==> src/rtl/vdp_cpu_port_if.sv <==
// ---------------------------------------------------------------------------
// vdp_cpu_port_if
// Request/acknowledge bus between the CPU port and the VDP core.
//   vdp_req  : request valid, held until vdp_ack
//   vdp_wrt  : 1 = register write, 0 = register read
//   vdp_adr  : register select
//   vdp_dbo  : write data towards the core
//   vdp_ack  : core acknowledge (one cycle)
//   vdp_dbi  : read data from the core, valid with vdp_ack
// Modports: master (CPU port side), slave (VDP core side).
// ---------------------------------------------------------------------------
interface vdp_cpu_port_if #(
    parameter int ADDR_W = 2,
    parameter int DATA_W = 8
);
    logic              vdp_req;
    logic              vdp_wrt;
    logic [ADDR_W-1:0] vdp_adr;
    logic [DATA_W-1:0] vdp_dbo;
    logic              vdp_ack;
    logic [DATA_W-1:0] vdp_dbi;

    modport master (
        output vdp_req, vdp_wrt, vdp_adr, vdp_dbo,
        input  vdp_ack, vdp_dbi
    );

    modport slave (
        input  vdp_req, vdp_wrt, vdp_adr, vdp_dbo,
        output vdp_ack, vdp_dbi
    );
endinterface

==> src/rtl/vdp_cpu_port.sv <==
// ---------------------------------------------------------------------------
// vdp_cpu_port
// Bridges an asynchronous CPU bus (write/read strobes) onto the VDP core
// request bus. Raw strobes and data are synchronised and the strobes are
// deglitched; writes are posted through a small FIFO, reads are issued only
// once all earlier writes have drained.
//
// Ports
//   clk_w, reset_n_w   : VDP clock, asynchronous active-low reset
//   csw_n, csr_n       : raw CPU write/read strobes (active low)
//   mode, cd_in        : raw CPU register select / write data
//   cd_out, cd_oe      : last read data, data-bus drive enable (= ~csr_n)
//   vdp                : request bus to the VDP core (master modport)
//   fifo_level         : posted-write FIFO occupancy
//   overflow           : sticky, set when a write is dropped on a full FIFO
//   wr_count, rd_count, drop_count : statistics counters
//
// Optional feature: define VDP_CPU_PORT_STATS_EN to enable the saturating
// statistics counters; otherwise they read as constant zero.
// ---------------------------------------------------------------------------
module vdp_cpu_port #(
    parameter int ADDR_W     = 2,
    parameter int DATA_W     = 8,
    parameter int FILT_LEN   = 3,
    parameter int FIFO_DEPTH = 4
) (
    input  logic                            clk_w,
    input  logic                            reset_n_w,
    input  logic                            csw_n,
    input  logic                            csr_n,
    input  logic [ADDR_W-1:0]               mode,
    input  logic [DATA_W-1:0]               cd_in,
    output logic [DATA_W-1:0]               cd_out,
    output logic                            cd_oe,
    vdp_cpu_port_if.master                  vdp,
    output logic [$clog2(FIFO_DEPTH+1)-1:0] fifo_level,
    output logic                            overflow,
    output logic [15:0]                     wr_count,
    output logic [15:0]                     rd_count,
    output logic [15:0]                     drop_count
);

    localparam int PTR_W = $clog2(FIFO_DEPTH);
    localparam int LVL_W = $clog2(FIFO_DEPTH + 1);
    localparam int CNT_W = $clog2(FILT_LEN + 1);

    typedef enum logic [1:0] {
        IDLE,
        WR_REQ,
        RD_REQ,
        RD_HOLD
    } state_t;

    // -----------------------------------------------------------------------
    // Input synchronisers (reset to 1 so nothing looks like a strobe)
    // -----------------------------------------------------------------------
    logic [1:0]        r_csw_sync;
    logic [1:0]        r_csr_sync;
    logic [ADDR_W-1:0] r_mode_s1, r_mode_s2;
    logic [DATA_W-1:0] r_cd_s1, r_cd_s2;

    always_ff @(posedge clk_w or negedge reset_n_w) begin
        if (!reset_n_w) begin
            r_csw_sync <= '1;
            r_csr_sync <= '1;
            r_mode_s1  <= '1;
            r_mode_s2  <= '1;
            r_cd_s1    <= '1;
            r_cd_s2    <= '1;
        end else begin
            r_csw_sync <= {r_csw_sync[0], csw_n};
            r_csr_sync <= {r_csr_sync[0], csr_n};
            r_mode_s1  <= mode;
            r_mode_s2  <= r_mode_s1;
            r_cd_s1    <= cd_in;
            r_cd_s2    <= r_cd_s1;
        end
    end

    // -----------------------------------------------------------------------
    // Strobe filters: index 0 = write strobe, index 1 = read strobe.
    // The counter tracks consecutive cycles where the synchronised value
    // differs from the filtered level; the level flips on the FILT_LEN-th.
    // -----------------------------------------------------------------------
    logic [1:0]       w_sync;
    logic [1:0]       w_flip;
    logic [1:0]       r_filt_lvl;
    logic [CNT_W-1:0] r_filt_cnt [2];

    assign w_sync = {r_csr_sync[1], r_csw_sync[1]};

    always_comb begin
        w_flip = '0;
        for (int unsigned i = 0; i < 2; i++) begin
            w_flip[i] = (w_sync[i] != r_filt_lvl[i]) &&
                        (r_filt_cnt[i] == CNT_W'(FILT_LEN - 1));
        end
    end

    always_ff @(posedge clk_w or negedge reset_n_w) begin
        if (!reset_n_w) begin
            r_filt_lvl <= '1;
            for (int unsigned i = 0; i < 2; i++) begin
                r_filt_cnt[i] <= '0;
            end
        end else begin
            for (int unsigned i = 0; i < 2; i++) begin
                if (w_sync[i] == r_filt_lvl[i]) begin
                    r_filt_cnt[i] <= '0;
                end else if (w_flip[i]) begin
                    r_filt_lvl[i] <= w_sync[i];
                    r_filt_cnt[i] <= '0;
                end else begin
                    r_filt_cnt[i] <= r_filt_cnt[i] + CNT_W'(1);
                end
            end
        end
    end

    // Falling edges are taken on the cycle the filtered level flips low.
    logic w_csw_fall, w_csr_fall, w_wr_stb, w_rd_stb;

    assign w_csw_fall = r_filt_lvl[0] & w_flip[0];
    assign w_csr_fall = r_filt_lvl[1] & w_flip[1];
    assign w_wr_stb   = w_csw_fall & r_filt_lvl[1] & ~w_csr_fall;
    assign w_rd_stb   = w_csr_fall & r_filt_lvl[0] & ~w_csw_fall;

    // -----------------------------------------------------------------------
    // Posted-write FIFO
    // The head entry is copied onto the bus when a write starts but is only
    // retired on vdp_ack, so an in-flight write still occupies its slot.
    // -----------------------------------------------------------------------
    logic [ADDR_W-1:0] r_fifo_adr [FIFO_DEPTH];
    logic [DATA_W-1:0] r_fifo_dat [FIFO_DEPTH];
    logic [PTR_W-1:0]  r_wptr, r_rptr;
    logic [LVL_W-1:0]  r_level;
    logic              r_overflow;
    logic              w_full, w_empty, w_push, w_drop, w_retire;

    assign w_full  = (r_level == LVL_W'(FIFO_DEPTH));
    assign w_empty = (r_level == '0);
    assign w_push  = w_wr_stb & (~w_full | w_retire);
    assign w_drop  = w_wr_stb & ~w_push;

    always_ff @(posedge clk_w) begin
        if (w_push) begin
            r_fifo_adr[r_wptr] <= r_mode_s2;
            r_fifo_dat[r_wptr] <= r_cd_s2;
        end
    end

    always_ff @(posedge clk_w or negedge reset_n_w) begin
        if (!reset_n_w) begin
            r_wptr     <= '0;
            r_rptr     <= '0;
            r_level    <= '0;
            r_overflow <= 1'b0;
        end else begin
            if (w_push) begin
                r_wptr <= r_wptr + PTR_W'(1);
            end
            if (w_retire) begin
                r_rptr <= r_rptr + PTR_W'(1);
            end
            if (w_push && !w_retire) begin
                r_level <= r_level + LVL_W'(1);
            end else if (!w_push && w_retire) begin
                r_level <= r_level - LVL_W'(1);
            end
            if (w_drop) begin
                r_overflow <= 1'b1;
            end
        end
    end

    // -----------------------------------------------------------------------
    // Request FSM
    // -----------------------------------------------------------------------
    state_t            r_state, w_state_nxt;
    logic              w_load_wr, w_load_rd, w_rd_done;
    logic              r_rd_pending;
    logic [ADDR_W-1:0] r_rd_adr;
    logic              r_vdp_req, r_vdp_wrt;
    logic [ADDR_W-1:0] r_vdp_adr;
    logic [DATA_W-1:0] r_vdp_dbo;
    logic [DATA_W-1:0] r_cd_out;

    always_comb begin
        w_state_nxt = r_state;
        w_load_wr   = 1'b0;
        w_load_rd   = 1'b0;
        w_retire    = 1'b0;
        w_rd_done   = 1'b0;
        case (r_state)
            IDLE: begin
                if (!w_empty) begin
                    w_state_nxt = WR_REQ;
                    w_load_wr   = 1'b1;
                end else if (r_rd_pending) begin
                    w_state_nxt = RD_REQ;
                    w_load_rd   = 1'b1;
                end
            end
            WR_REQ: begin
                if (vdp.vdp_ack) begin
                    w_state_nxt = IDLE;
                    w_retire    = 1'b1;
                end
            end
            RD_REQ: begin
                if (vdp.vdp_ack) begin
                    w_state_nxt = RD_HOLD;
                    w_rd_done   = 1'b1;
                end
            end
            RD_HOLD: begin
                if (r_filt_lvl[1]) begin
                    w_state_nxt = IDLE;
                end
            end
            default: w_state_nxt = IDLE;
        endcase
    end

    always_ff @(posedge clk_w or negedge reset_n_w) begin
        if (!reset_n_w) begin
            r_state      <= IDLE;
            r_rd_pending <= 1'b0;
            r_rd_adr     <= '0;
            r_vdp_req    <= 1'b0;
            r_vdp_wrt    <= 1'b0;
            r_vdp_adr    <= '0;
            r_vdp_dbo    <= '0;
            r_cd_out     <= '0;
        end else begin
            r_state <= w_state_nxt;

            if (w_rd_stb) begin
                r_rd_pending <= 1'b1;
                r_rd_adr     <= r_mode_s2;
            end else if (w_rd_done) begin
                r_rd_pending <= 1'b0;
            end

            if (w_load_wr) begin
                r_vdp_req <= 1'b1;
                r_vdp_wrt <= 1'b1;
                r_vdp_adr <= r_fifo_adr[r_rptr];
                r_vdp_dbo <= r_fifo_dat[r_rptr];
            end else if (w_load_rd) begin
                r_vdp_req <= 1'b1;
                r_vdp_wrt <= 1'b0;
                r_vdp_adr <= r_rd_adr;
            end else if (w_retire || w_rd_done) begin
                r_vdp_req <= 1'b0;
                r_vdp_wrt <= 1'b0;
            end

            if (w_rd_done) begin
                r_cd_out <= vdp.vdp_dbi;
            end
        end
    end

    assign vdp.vdp_req = r_vdp_req;
    assign vdp.vdp_wrt = r_vdp_wrt;
    assign vdp.vdp_adr = r_vdp_adr;
    assign vdp.vdp_dbo = r_vdp_dbo;
    assign cd_out      = r_cd_out;
    assign cd_oe       = ~csr_n;
    assign fifo_level  = r_level;
    assign overflow    = r_overflow;

    // -----------------------------------------------------------------------
    // Statistics counters
    // -----------------------------------------------------------------------
`ifdef VDP_CPU_PORT_STATS_EN
    logic [15:0] r_wr_cnt, r_rd_cnt, r_drop_cnt;

    always_ff @(posedge clk_w or negedge reset_n_w) begin
        if (!reset_n_w) begin
            r_wr_cnt   <= '0;
            r_rd_cnt   <= '0;
            r_drop_cnt <= '0;
        end else begin
            if (w_push && (r_wr_cnt != '1)) begin
                r_wr_cnt <= r_wr_cnt + 16'd1;
            end
            if (w_rd_done && (r_rd_cnt != '1)) begin
                r_rd_cnt <= r_rd_cnt + 16'd1;
            end
            if (w_drop && (r_drop_cnt != '1)) begin
                r_drop_cnt <= r_drop_cnt + 16'd1;
            end
        end
    end

    assign wr_count   = r_wr_cnt;
    assign rd_count   = r_rd_cnt;
    assign drop_count = r_drop_cnt;
`else
    assign wr_count   = '0;
    assign rd_count   = '0;
    assign drop_count = '0;
`endif

endmodule

==> src/flat_wrapper.sv <==
// flat-port wrapper written by rule: the top's interface ports become plain ports
module vdp_cpu_port_flat 
#(
    parameter int ADDR_W     = 2,
    parameter int DATA_W     = 8,
    parameter int FILT_LEN   = 3,
    parameter int FIFO_DEPTH = 4
)
  (clk_w, reset_n_w, csw_n, csr_n, mode, cd_in, cd_out, cd_oe, fifo_level, overflow, wr_count, rd_count, drop_count, vdp_vdp_req, vdp_vdp_wrt, vdp_vdp_adr, vdp_vdp_dbo, vdp_vdp_ack, vdp_vdp_dbi);
  vdp_cpu_port_if #(.ADDR_W(ADDR_W), .DATA_W(DATA_W)) vdp_i ();
  input  logic clk_w;
  input  logic reset_n_w;
  input  logic csw_n;
  input  logic csr_n;
  input  logic [ADDR_W-1:0] mode;
  input  logic [DATA_W-1:0] cd_in;
  output logic [DATA_W-1:0] cd_out;
  output logic cd_oe;
  output logic [$clog2(FIFO_DEPTH+1)-1:0] fifo_level;
  output logic overflow;
  output logic [15:0] wr_count;
  output logic [15:0] rd_count;
  output logic [15:0] drop_count;
  output wire logic [$bits(vdp_i.vdp_req)-1:0] vdp_vdp_req;
  output wire logic [$bits(vdp_i.vdp_wrt)-1:0] vdp_vdp_wrt;
  output wire logic [$bits(vdp_i.vdp_adr)-1:0] vdp_vdp_adr;
  output wire logic [$bits(vdp_i.vdp_dbo)-1:0] vdp_vdp_dbo;
  input wire logic [$bits(vdp_i.vdp_ack)-1:0] vdp_vdp_ack;
  input wire logic [$bits(vdp_i.vdp_dbi)-1:0] vdp_vdp_dbi;
  assign vdp_vdp_req = vdp_i.vdp_req;
  assign vdp_vdp_wrt = vdp_i.vdp_wrt;
  assign vdp_vdp_adr = vdp_i.vdp_adr;
  assign vdp_vdp_dbo = vdp_i.vdp_dbo;
  assign vdp_i.vdp_ack = vdp_vdp_ack;
  assign vdp_i.vdp_dbi = vdp_vdp_dbi;
  vdp_cpu_port #(.ADDR_W(ADDR_W), .DATA_W(DATA_W), .FILT_LEN(FILT_LEN), .FIFO_DEPTH(FIFO_DEPTH)) u_core (.clk_w(clk_w), .reset_n_w(reset_n_w), .csw_n(csw_n), .csr_n(csr_n), .mode(mode), .cd_in(cd_in), .cd_out(cd_out), .cd_oe(cd_oe), .vdp(vdp_i), .fifo_level(fifo_level), .overflow(overflow), .wr_count(wr_count), .rd_count(rd_count), .drop_count(drop_count));
endmodule
==> config.mk <==
export PLATFORM = asap7
export DESIGN_NAME = vdp_cpu_port_flat
export DESIGN_NICKNAME = d
export VERILOG_FILES = /design/src/rtl/vdp_cpu_port_if.sv /design/src/rtl/vdp_cpu_port.sv /design/src/flat_wrapper.sv
export SDC_FILE = /design/constraint.sdc
export NUM_CORES = 1
export LEC_CHECK = 0
export BUFFER_PORTS_ARGS = -buffer_cell BUFx4_ASAP7_75t_R
export CORE_ASPECT_RATIO = 0.5
export CORE_MARGIN = 1
export CORE_UTILIZATION = 35
export CORNER = BC
export DETAILED_ROUTE_END_ITERATION = 10
export GPL_TIMING_DRIVEN = 0
export SETUP_SLACK_MARGIN = 40.0
export SYNTH_ARGS = -nofsm -noshare
export SYNTH_HDL_FRONTEND = slang
export SYNTH_SLANG_ARGS = --single-unit
==> constraint.sdc <==
# times in ps, capacitances in fF
create_clock -name clk_w -period 250 [get_ports clk_w]
set_clock_uncertainty 10 [all_clocks]
set_input_delay 62.5 -clock clk_w [delete_from_list [all_inputs] [get_ports clk_w]]
set_output_delay 62.5 -clock clk_w [all_outputs]
set_load 1 [all_outputs]
[Word level (Yosys, flattened, before mapping)]
Memory sizes are Yosys's and may differ from the RTL's. A register that Yosys moved wholly into a read port is not among the register bits.
Cells that the tools add are included.
Cells by class
  $add $sub $neg: 6
  multipliers: 0
  divide/modulo/power cells: 0
  $lt $le $gt $ge: 0
  equal/unequal tests: 14
  shift operators: 0
  mux-type cells: 31
  bitwise operators: 16
  reductions and logical operators: 17
Operators by type and width (count)
  two-way mux 2 bit: 11
  two-way mux 1 bit: 17
  adder 2 x 1 -> 2 bit, second input constant: 4
  AND 1 bit: 8
  equality test 2 bit, second input constant: 4
  one-hot mux 2 bit (4 select lines): 1
  NOT 1 bit: 7
  two-way mux 3 bit: 2
  nonzero test 2 bit: 3
  logical AND 1 bit: 4
  inequality test 2 bit, second input constant: 2
  AND reduction 2 bit: 2
  AND reduction 4 bit: 1
  adder 3 x 1 -> 3 bit, second input constant: 1
  equality test 3 bit, second input constant: 1
  zero test 1 bit: 3
  zero test 3 bit: 1
  inequality test 3 bit, second input constant: 1
  nonzero test 3 bit: 1
  subtractor 3 x 1 -> 3 bit, second input constant: 1
  equality test 1 bit: 2
  equality test 2 x 1 -> 1 bit, second input constant: 1
  zero test 2 bit: 1
  inequality test 1 bit: 2
  3 further kinds: 3
Storage, ports and cells
  bits in registers: 55
  bits in latches: 0
  RAM bits: 40
  memory bits (read-only): 0
  bits of input ports: 23
  output and inout bits: 73
  word-level logic and storage cells: 107
  memories kept: 2
Memory list
  u_core.r_fifo_dat: words 4, width 8, rd ports 1, clocked after Yosys merged registers in 1, wr ports 1, RTL line vdp_cpu_port.sv:134  | logic [DATA_W-1:0] r_fifo_dat [FIFO_DEPTH];
  u_core.r_fifo_adr: words 4, width 2, rd ports 1, clocked after Yosys merged registers in 0, wr ports 1, RTL line vdp_cpu_port.sv:133  | logic [ADDR_W-1:0] r_fifo_adr [FIFO_DEPTH];

[Depth between registers and ports, before layout]
Gate-level depths: netlist (run 1).
  word-level depth: 10
  gate-level depth with buffers: 8
  depth with buffers taken out: 5

[Least setup slack after synthesis (run 1)]
Ideal clock, no wire load.
  path kind: flip-flop to flip-flop
  start point: reg u_core.r_level[0], in the netlist u_core.fifo_level[0]
  end point: mem u_core.r_fifo_adr[0][0]
  setup time: 15.1 ps
  data arrival time: 198.8 ps
  required time: 224.9 ps
  setup slack: 26.1 ps
  cell stages (with the launch flop): 8
  path buffers: 2
  clock period less this slack: 223.9 ps
  cell sequence: DFFASRHQNx1 -> AND2x2 -> OA211x2 -> BUFx6f -> OR5x1 -> BUFx6f -> NAND2x1 -> OA21x2
Between the ends
  cells in the longest elaborated chain, start to end: 6
RTL lines
  start: declaration: RTL line vdp_cpu_port.sv:136  | logic [LVL_W-1:0] r_level;
  start signal: assignment: RTL line vdp_cpu_port.sv:166  | r_level <= r_level + LVL_W'(1);
  start signal: assignment: RTL line vdp_cpu_port.sv:168  | r_level <= r_level - LVL_W'(1);
  equality test 3 bit: RTL line vdp_cpu_port.sv:140  | assign w_full = (r_level == LVL_W'(FIFO_DEPTH));
  NOT 1 bit: RTL line vdp_cpu_port.sv:142  | assign w_push = w_wr_stb & (~w_full | w_retire);
  OR 1 bit: RTL line vdp_cpu_port.sv:142
  AND 1 bit: RTL line vdp_cpu_port.sv:142
  two-way mux 1 bit: RTL line vdp_cpu_port.sv:146  | if (w_push) begin
  two-way mux 1 bit (implied by the code): RTL line vdp_cpu_port.sv:147  | r_fifo_adr[r_wptr] <= r_mode_s2;
  end: declaration: RTL line vdp_cpu_port.sv:133
Every way passes these cells.

[Worst setup path in the final report (run 1)]
  start point: reg u_core.r_state[1]
  end point: mem u_core.r_fifo_dat[1][7]
Between the ends
  cells in the longest elaborated chain, start to end: 6
RTL lines
  start: declaration: RTL line vdp_cpu_port.sv:179  | state_t r_state, w_state_nxt;
  start signal: assignment: RTL line vdp_cpu_port.sv:236  | r_state <= w_state_nxt;
  equality test 2 x 1 -> 1 bit: RTL line vdp_cpu_port.sv:194  | case (r_state)
  two-way mux 1 bit: RTL line vdp_cpu_port.sv:194
  OR 1 bit: RTL line vdp_cpu_port.sv:142
  AND 1 bit: RTL line vdp_cpu_port.sv:142
  two-way mux 1 bit: RTL line vdp_cpu_port.sv:146
  two-way mux 1 bit (implied by the code): RTL line vdp_cpu_port.sv:148  | r_fifo_dat[r_wptr] <= r_cd_s2;
  end: declaration: RTL line vdp_cpu_port.sv:134
Every way passes these cells.

==> results_dict.tcl, run 1 <==
set metrics [dict create \
    die_h_um 11.9 \
    final_net_count 699 \
    drive_gt1_share_pct 40.7 \
    cts_sinks 103 \
    synth-adder-area-share_pct 0.190 \
    dr.pass1.iters 3 \
    endpoint_kind "register" \
    finalSetupTns_ps 0 \
    drv_slew 0 \
    rrSetupSlack_ps 33 \
    wl_m2_um 528 \
    cts-htree-levels 3 \
    startpoint_type "register" \
    syn_area_um2 69.1 \
    synth_top_cell_by_area "DFFASRHQNx1" \
    diodes 0 \
    vdd_ir_drop_max_v 0.00635 \
    wl_m4_um 96 \
    cap_violations 0 \
    rsz0062_at_grt "yes" \
    regArea_um2 35.5 \
    syn_avg_cell_area_um2 0.145 \
    post-dp-hpwl_um 875 \
    rows 36 \
    critPathRequiredTime_ps 281 \
    num_io_pins 96 \
    critPathKind "reg2reg" \
    m3_wirelength_um 591 \
    cts_buffer_depth 2 \
    leakage_nw 51.1 \
    grt_pass1_vias 4075 \
    first_iter_violations 83 \
    run_status "complete, no violations" \
    die_w_um 21.9 \
    yosys.area_share.simple_pct 17.2 \
    setup_violations 0 \
    clkTransAtPathRegs_ps 25 \
    grt_first_pass_wirelength_um 1990 \
    fill_cells 971 \
    cts_tree "done" \
    final_cell_area_um2 86.9 \
    initial_core_util_pct 35.9 \
    viasPerCell 5.86 \
    layout_commonest_cell "INVx1" \
    num_vias 4409 \
    ant_nets 0 \
    multi_input_area_um2 25.4 \
    power_density_nw_per_um2 28400 \
    cts_made_buffers 9 \
    routed_wl_um 1270 \
    post-route-period-util_pct 86.7 \
    yosysWarningCount 1 \
    crit_fanout 6 \
    clk_latency_ps 53 \
    synth_compound_area_share_pct 16.5 \
    synth_comb_area_leader "simple AND/OR/NAND/NOR gates" \
    ys_seq_area_share_pct 51.4 \
    synth_cells 476 \
    worstMarginPinSlew_ps 260 \
    fmax_ghz 4.61 \
    portBuffers 47 \
    critPathArrivalTime_ps 247 \
    gp_congestion 0.563 \
    grtUsageTotal_pct 6.02 \
    die_area_um2 261 \
    yosysTopAreaCellShare_pct 34.5 \
    final_cell_mix "INVx1 (72), BUFx2 (68), DFFASRHQNx1 (63), TIEHIx1 (63), BUFx4 (55)" \
    synthXorXnorAreaFrac_pct 2.09 \
    synth_cell_types 31 \
    ys_top_cells_by_area "DFFASRHQNx1 (35%), DFFHQNx1 (17%), BUFx2 (6.5%)" \
    hold_path_class "in2async" \
    placed_cell_area_um2 80.8 \
    grt_max_degree 64 \
    slew_headroom_pct 18.7 \
    drc_errors 0 \
    ys_ff_latch 103 \
    finalHoldViolations 0 \
    cts_root_buffer "BUFx4" \
    min_period_ps 217 \
    core_area_um2 193 \
    grt-ovfl-total 0 \
    routedWlPerCell_um 1.69 \
    syn2layout_area_growth_pct 25.6 \
]
-- per-stage QoR --
step / hold WS, ps / std cells / util [%] / setup slack, ps / total power [mW]
floorplan: 20.8 / 585 / - / 29.3 / 1.82
global placement: 20.9 / 704 / 42.0 / 4.64 / 2.04
detailed placement: 21.1 / 704 / 42.0 / 3.46 / 2.05
CTS: 0.126 / 735 / 44.0 / 31.5 / 2.45
global route: 0.315 / 753 / 45.1 / 28.7 / 2.56
finish: 3.90 / 753 / 45.1 / 33.2 / 2.47
-- synthesized netlist by cell type --
master       instances
AND2x2              16
AND2x4              24
AND3x1              12
AO21x1              14
AO22x1               1
AO32x1               4
AOI21x1             33
BUFx2               62
BUFx6f               6
DFFASRHQNx1         63
DFFHQNx1            40
INVx1               73
INVx2                1
MAJx2                1
NAND2x1             31
NAND2x2              1
NOR2x1               5
NOR2x2               2
NOR3x1               1
OA211x2             21
OA21x2              26
OAI21x1              4
OAI22x1              1
OR2x2                6
OR3x1               10
OR4x1                1
OR5x1                6
TIEHIx1              1
TIELOx1              1
XNOR2x2              7
XOR2x2               2
-- final cells by class --
class,count,share of cell area (%)
sequential,103,40.9
clock inverter,7,1.68
tie,111,5.59
timing repair buffer,80,8.85
clock buffer,9,1.06
inverter,74,3.78
tap,72,2.42
multi-input combinational,229,29.2
buffer,68,6.50
-- cells by family (layout without fill, tap and decap cells) --
group           after synthesis  in the layout
compound gates              104            104
xor+xnor                      9              9
fa+ha+maj                     1              1
buf+inv                     142            238
flops                       103            103
other cells                   2            111
simple gates                115            115
-- registers in the layout, summed over array words and instances, names as in the netlist, 2 cells and up --
name                count
u_core.cd_out           8
u_core.fifo_level       3
u_core.r_cd_s1          8
u_core.r_cd_s2          8
u_core.r_csr_sync       2
u_core.r_csw_sync       2
u_core.r_fifo_adr       8
u_core.r_fifo_dat      32
u_core.r_filt_cnt       4
u_core.r_filt_lvl       2
u_core.r_mode_s1        2
u_core.r_mode_s2        2
u_core.r_rd_adr         2
u_core.r_rptr           2
u_core.r_state          2
u_core.r_wptr           2
u_core.vdp.vdp_adr      2
u_core.vdp.vdp_dbo      8
-- worst paths after layout --
path | from | cells past startpoint | to
setup / recovery | u_core.r_state[1] | 8 | u_core.r_fifo_dat[1][7]
hold / removal | reset_n_w | 1 | u_core.vdp.vdp_dbo[4]
setup reg to reg | u_core.r_state[1] | 8 | u_core.r_fifo_dat[1][7]
hold reg to reg | u_core.r_mode_s1[0] | 1 | u_core.r_mode_s2[0]
max in group asynchronous | reset_n_w | 1 | u_core.r_csw_sync[0]
min in group clk_w | mode[0] | 1 | u_core.r_mode_s1[0]
-- metal layers --
metal  GRT usage (%)  up-vias  share of wire, %
M1                 -     1754                 -
M2              13.5     2391                41
M3              11.6      198                46
M4              2.63       66               7.5
M5              1.89        0               4.5
M6                 0        0                 0
M7                 0        -                 0
-- where the power goes --
group / switching, mW / total (mW) / internal (mW) / leakage, nW
logic: 0.476 / 1.12 / 0.639 / 36.9
registers: 0.123 / 0.985 / 0.862 / 12.8
clock network: 0.252 / 0.370 / 0.118 / 1.42
-- worst max-delay path, cell delays in order (launching register included) --
cell	delay, ps
DFFASRHQNx1	45
BUFx6f	15
NAND2x2	9
OA211x2	25
BUFx6f	14
OR5x1	43
BUFx3	23
AND2x4	15
AOI21x1	8
-- timing repair --
action,in CTS,in global routing
endpoints found under the hold margin,0,11
pin swaps,5,4
setup endpoints to repair,46,49
hold buffers,0,11
gates resized for setup,10,13
setup buffers,14,7
gates cloned,1,0
Note: power is estimated with default switching activity, not from simulation.
==> run 2: changes to the inputs <==
Settings changed: PLACE_DENSITY set to 0.53.
==> results_dict.tcl, run 2 (same netlist as run 1, synthesis figures left out) <==
set metrics [dict create \
    run_status "complete, no violations" \
    min_period_ps 216 \
    die_w_um 21.9 \
    largest_register "u_core.r_fifo_dat" \
    worstMarginPinSlew_ps 174 \
    power_density_nw_per_um2 29200 \
    ant_nets 0 \
    fill_cells 1005 \
    critical_path.top_delay_family "simple AND/OR/NAND/NOR gates" \
    endpoint_kind "register" \
    leakage_nw 51.4 \
    placed_cells 704 \
    vdd_ir_drop_max_v 0.00608 \
    clk_latency_ps 52 \
    r2r-start "u_core.r_filt_lvl[1]" \
    critPathRequiredTime_ps 280 \
    critPathKind "reg2reg" \
    post-route-period-util_pct 86.4 \
    regArea_um2 35.5 \
    cts_tree "done" \
    cap_violations 0 \
    critPathLaunch "u_core.r_filt_lvl[1]" \
    layout_commonest_cell "INVx1" \
    wl_m2_um 560 \
    rows 36 \
    finalHoldViolations 0 \
    die_area_um2 261 \
    cts_made_buffers 9 \
    syn2layout_area_growth_pct 25.1 \
    finalSetupTns_ps 0 \
    die_h_um 11.9 \
    largest_register_ffs 32 \
    initial_core_util_pct 35.9 \
    fin_util_pct 44.9 \
    drc_errors 0 \
    cts-htree-levels 3 \
    rsz0062_at_grt "yes" \
    m3_wirelength_um 595 \
    first_iter_violations 146 \
    wl_m4_um 99 \
    grt_max_degree 64 \
    grtUsageTotal_pct 6.31 \
    crit_chain "XOR2x2 > AND3x1 > BUFx3 > OR5x1 > BUFx6f > AND2x4 > AOI21x1" \
    fmax_ghz 4.63 \
    num_vias 4371 \
    cts_sinks 103 \
    portBuffers 47 \
    critPathBufInv 2 \
    instances_no_fill 754 \
    grt_first_pass_wirelength_um 2050 \
    drv_slew 0 \
    total_power_mw 2.53 \
    hold_path_startpoint "mode[1]" \
    dr.pass1.iters 3 \
    cts_root_buffer "BUFx4" \
    max_stage_delay_ps 53 \
    cts_buffer_depth 2 \
    routed_wl_um 1300 \
    core_area_um2 193 \
    post-dp-hpwl_um 888 \
    grt-ovfl-total 0 \
    diodes 0 \
    final_cell_mix "INVx1 (71), BUFx2 (66), DFFASRHQNx1 (63), TIEHIx1 (63), BUFx4 (55)" \
    clkTransAtPathRegs_ps 22 \
    worst_hold_slack_ps 4.11 \
    final_net_count 700 \
    routedWlPerCell_um 1.73 \
    drive_gt1_share_pct 40.8 \
    multi_input_area_um2 25.3 \
    critPathSlowestCell "DFFASRHQNx1" \
    viasPerCell 5.80 \
    startpoint_type "register" \
    num_io_pins 96 \
    grt_pass1_vias 4176 \
    crit_fanout 7 \
    slew_headroom_pct 45.6 \
    critPathArrivalTime_ps 246 \
    gp_congestion 0.544 \
    hold_path_class "in2reg" \
    setup_violations 0 \
]
[run 2: cell types whose count changed in the layout (fill, tap and decap cells not counted), moves of 2 or more]
cell,previous run,this run
BUFx2,68,66
BUFx3,22,28
BUFx6f,12,10
INVx3,1,3
[run 2: timing repair]
| item | in CTS | in global routing |
|---|---|---|
| hold buffers | 0 | 7 |
| setup endpoints to repair | 46 | 47 |
| cloned | 3 | 0 |
| setup buffers | 19 | 5 |
| gates resized for setup | 20 | 7 |
| pin swaps | 6 | 3 |
| hold endpoints to repair | 0 | 7 |
[run 2: power breakdown]
group          switching, mW  total, mW  internal [mW]  leakage, nW
registers              0.124      0.985          0.861         12.8
logic                  0.483       1.14          0.654         36.9
clock network          0.216      0.405          0.190         1.70
[run 2: stage by stage]
step | cell area [µm²] | setup slack (ps)
floorplan | 73.9 | 29.3
global placement | 80.8 | 3.66
detailed placement | 80.8 | 2.77
CTS | 85.3 | 27.9
global route | 86.5 | 27.1
finish | 86.5 | 34.1
[run 2: worst paths after layout]
path / end / slack (ps) / depth (start not counted)
min in group asynchronous: u_core.vdp.vdp_dbo[2] / 18 / 1
setup / recovery: u_core.r_fifo_dat[3][2] / 34 / 7
setup reg to reg: u_core.r_fifo_dat[3][2] / 34 / 7
hold / removal: u_core.r_mode_s1[1] / 4 / 1
hold reg to reg: u_core.r_mode_s2[1] / 19 / 1
max in group asynchronous: u_core.r_csw_sync[0] / 124 / 1
[run 2: layout make-up]
type                       instances  share of cell area (%)
inverter                          74                    3.83
multi-input combinational        229                    29.3
tie                              111                    5.61
tap                               72                    2.43
timing repair buffer              81                    9.00
sequential                       103                    41.1
clock inverter                     3                   0.320
buffer                            68                    6.44
clock buffer                      13                    2.04
[run 2: worst register-to-register path: stages (launching register included)]
cell and delay [ps]:
DFFASRHQNx1 53, XOR2x2 25, AND3x1 13, BUFx3 16, OR5x1 45, BUFx6f 20
AND2x4 19, AOI21x1 8
[run 2: layer usage]
metal,share of wire [%],GRT usage (%)
M7,0,0
M6,0,0
M5,3.6,1.78
M4,7.6,3.13
M3,46,12.3
M2,43,13.8
==> run 3: changes to the inputs <==
Settings changed: CORE_UTILIZATION 35 to 55, PLACE_DENSITY 0.53 to 0.77.
==> results_dict.tcl, run 3 (same netlist as run 1, synthesis figures left out) <==
set metrics [dict create \
    run_status "complete, no violations" \
    die_h_um 9.93 \
    rrSetupSlack_ps 30 \
    grtUsageTotal_pct 8.31 \
    cts_root_buffer "BUFx4" \
    gr-usage-m2_pct 17.4 \
    grtUsagem3_pct 16.6 \
    max_stage_delay_ps 53 \
    finalSetupTns_ps 0 \
    worstMarginPinSlew_ps 190 \
    worst_hold_slack_ps 4.61 \
    critical_path.top_delay_family "simple AND/OR/NAND/NOR gates" \
    leakage_nw 49.1 \
    dr.pass1.iters 4 \
    critPathBufInv 2 \
    diodes 0 \
    crit_chain "XOR2x2 > AND3x1 > BUFx3 > OR5x1 > BUFx3 > NAND2x1 > OA21x2" \
    seqPwrFrac_pct 41.0 \
    use_m4_pct 4.70 \
    slew_headroom_pct 40.6 \
    swShare_pct 32.5 \
    initial_core_util_pct 55.8 \
    finalHoldViolations 0 \
    largest_register_ffs 32 \
    viasPerCell 6.06 \
    drv_slew 0 \
    drc_errors 0 \
    die_w_um 17.9 \
    num_io_pins 96 \
    drive_gt1_share_pct 38.6 \
    final_cell_mix "INVx1 (73), DFFASRHQNx1 (63), TIEHIx1 (63)" \
    ant_nets 0 \
    dpl_worst_slack_ps 4.20 \
    grt_pass1_vias 4240 \
    gp_congestion 0.556 \
    fin_util_pct 67.8 \
    post-route-period-util_pct 88.2 \
    cts_tree "done" \
    first_iter_violations 110 \
    largest_register "u_core.r_fifo_dat" \
    cap_violations 0 \
    cts_buffer_depth 2 \
    routedWlPerCell_um 1.63 \
    clk_latency_ps 49 \
    post-dp-hpwl_um 842 \
    core_area_um2 124 \
    fmax_ghz 4.54 \
    critPathSlowestCell "DFFASRHQNx1" \
    wl_m4_um 151 \
    critPathRequiredTime_ps 282 \
    vdd_ir_drop_max_v 0.00918 \
    grt-ovfl-total 0 \
    grt_first_pass_wirelength_um 1900 \
    critPathKind "reg2reg" \
    wl_m2_um 426 \
    rows 29 \
    hold_path_class "in2reg" \
    cts_made_buffers 9 \
    die_area_um2 177 \
    min_period_ps 220 \
    critPathArrivalTime_ps 252 \
    syn2layout_area_growth_pct 21.5 \
    endpoint_kind "register" \
    switchingPower_uw 783 \
    cts-htree-levels 3 \
    grt-busiest-layer "M2" \
    clkTransAtPathRegs_ps 22 \
    cts_sinks 103 \
    portBuffers 47 \
    layout_commonest_cell "INVx1" \
    final_net_count 684 \
    crit_fanout 7 \
    routed_wl_um 1180 \
    fin_ws_ps 29.5 \
    num_vias 4389 \
    startpoint_type "register" \
    power_density_nw_per_um2 28700 \
    rsz0062_at_grt "yes" \
    grt_max_degree 64 \
    m3_wirelength_um 567 \
    pwr-share-comb_pct 45.0 \
    setup_violations 0 \
    p_int_mw 1.62 \
    clkPwrFrac_pct 14.0 \
    cp_common_cell "BUFx3" \
]
run 3: worst paths after layout:
path / startpoint / end / cells after the start
max in group asynchronous: reset_n_w / u_core.r_cd_s2[3] / 1
setup reg to reg: u_core.r_filt_lvl[1] / u_core.r_fifo_adr[3][0] / 7
hold / removal: mode[1] / u_core.r_mode_s1[1] / 1
setup / recovery: u_core.r_filt_lvl[1] / u_core.r_fifo_adr[3][0] / 7
min in group asynchronous: reset_n_w / u_core.vdp.vdp_dbo[2] / 1
hold reg to reg: u_core.r_cd_s1[4] / u_core.r_cd_s2[4] / 1
run 3: layout make-up:
class / count / area (µm²)
repair buffers: 65 / 6.43
tie cells: 111 / 4.86
clock inverters: 3 / 0.233
inverters: 74 / 3.25
plain buffers: 68 / 5.45
flip-flops and latches: 103 / 35.5
multi-input cells: 229 / 25.1
fillers: 671 / 39.9
well taps: 58 / 1.69
clock buffers: 13 / 1.41
run 3: power groups by stage:
| stage | sequential [mW] | clock, mW | combinational [mW] |
|---|---|---|---|
| 2_1_floorplan | 1.00 | 0 | 0.817 |
| 3_3_place_gp | 1.02 | 0 | 1.01 |
| 3_5_place_dp | 1.02 | 0 | 1.01 |
| 4_1_cts | 0.987 | 0.344 | 1.07 |
| 5_1_grt | 0.998 | 0.358 | 1.13 |
| 6_report | 0.987 | 0.338 | 1.08 |
run 3: through the flow:
stage	power [mW]	instance area, µm²	instances
CTS	2.40	83.4	720
floorplan	1.82	73.9	585
global placement	2.02	80.4	690
finish	2.41	84.0	724
detailed placement	2.03	80.4	690
global route	2.49	84.0	724
run 3: repair_timing:
| item | CTS | global route |
|---|---|---|
| pin swaps | 5 | 8 |
| endpoints found under the hold margin | 0 | 0 |
| hold buffers | 0 | 0 |
| endpoints found under the setup margin | 46 | 43 |
| cloned | 1 | 1 |
| gates resized for setup | 5 | 6 |
| setup buffers | 13 | 3 |
run 3: layer usage:
metal	up-vias	share of wire, %
M2	2348	36
M3	274	48
M6	0	0
M1	1725	-
M7	-	0
M5	0	2.6
M4	42	13
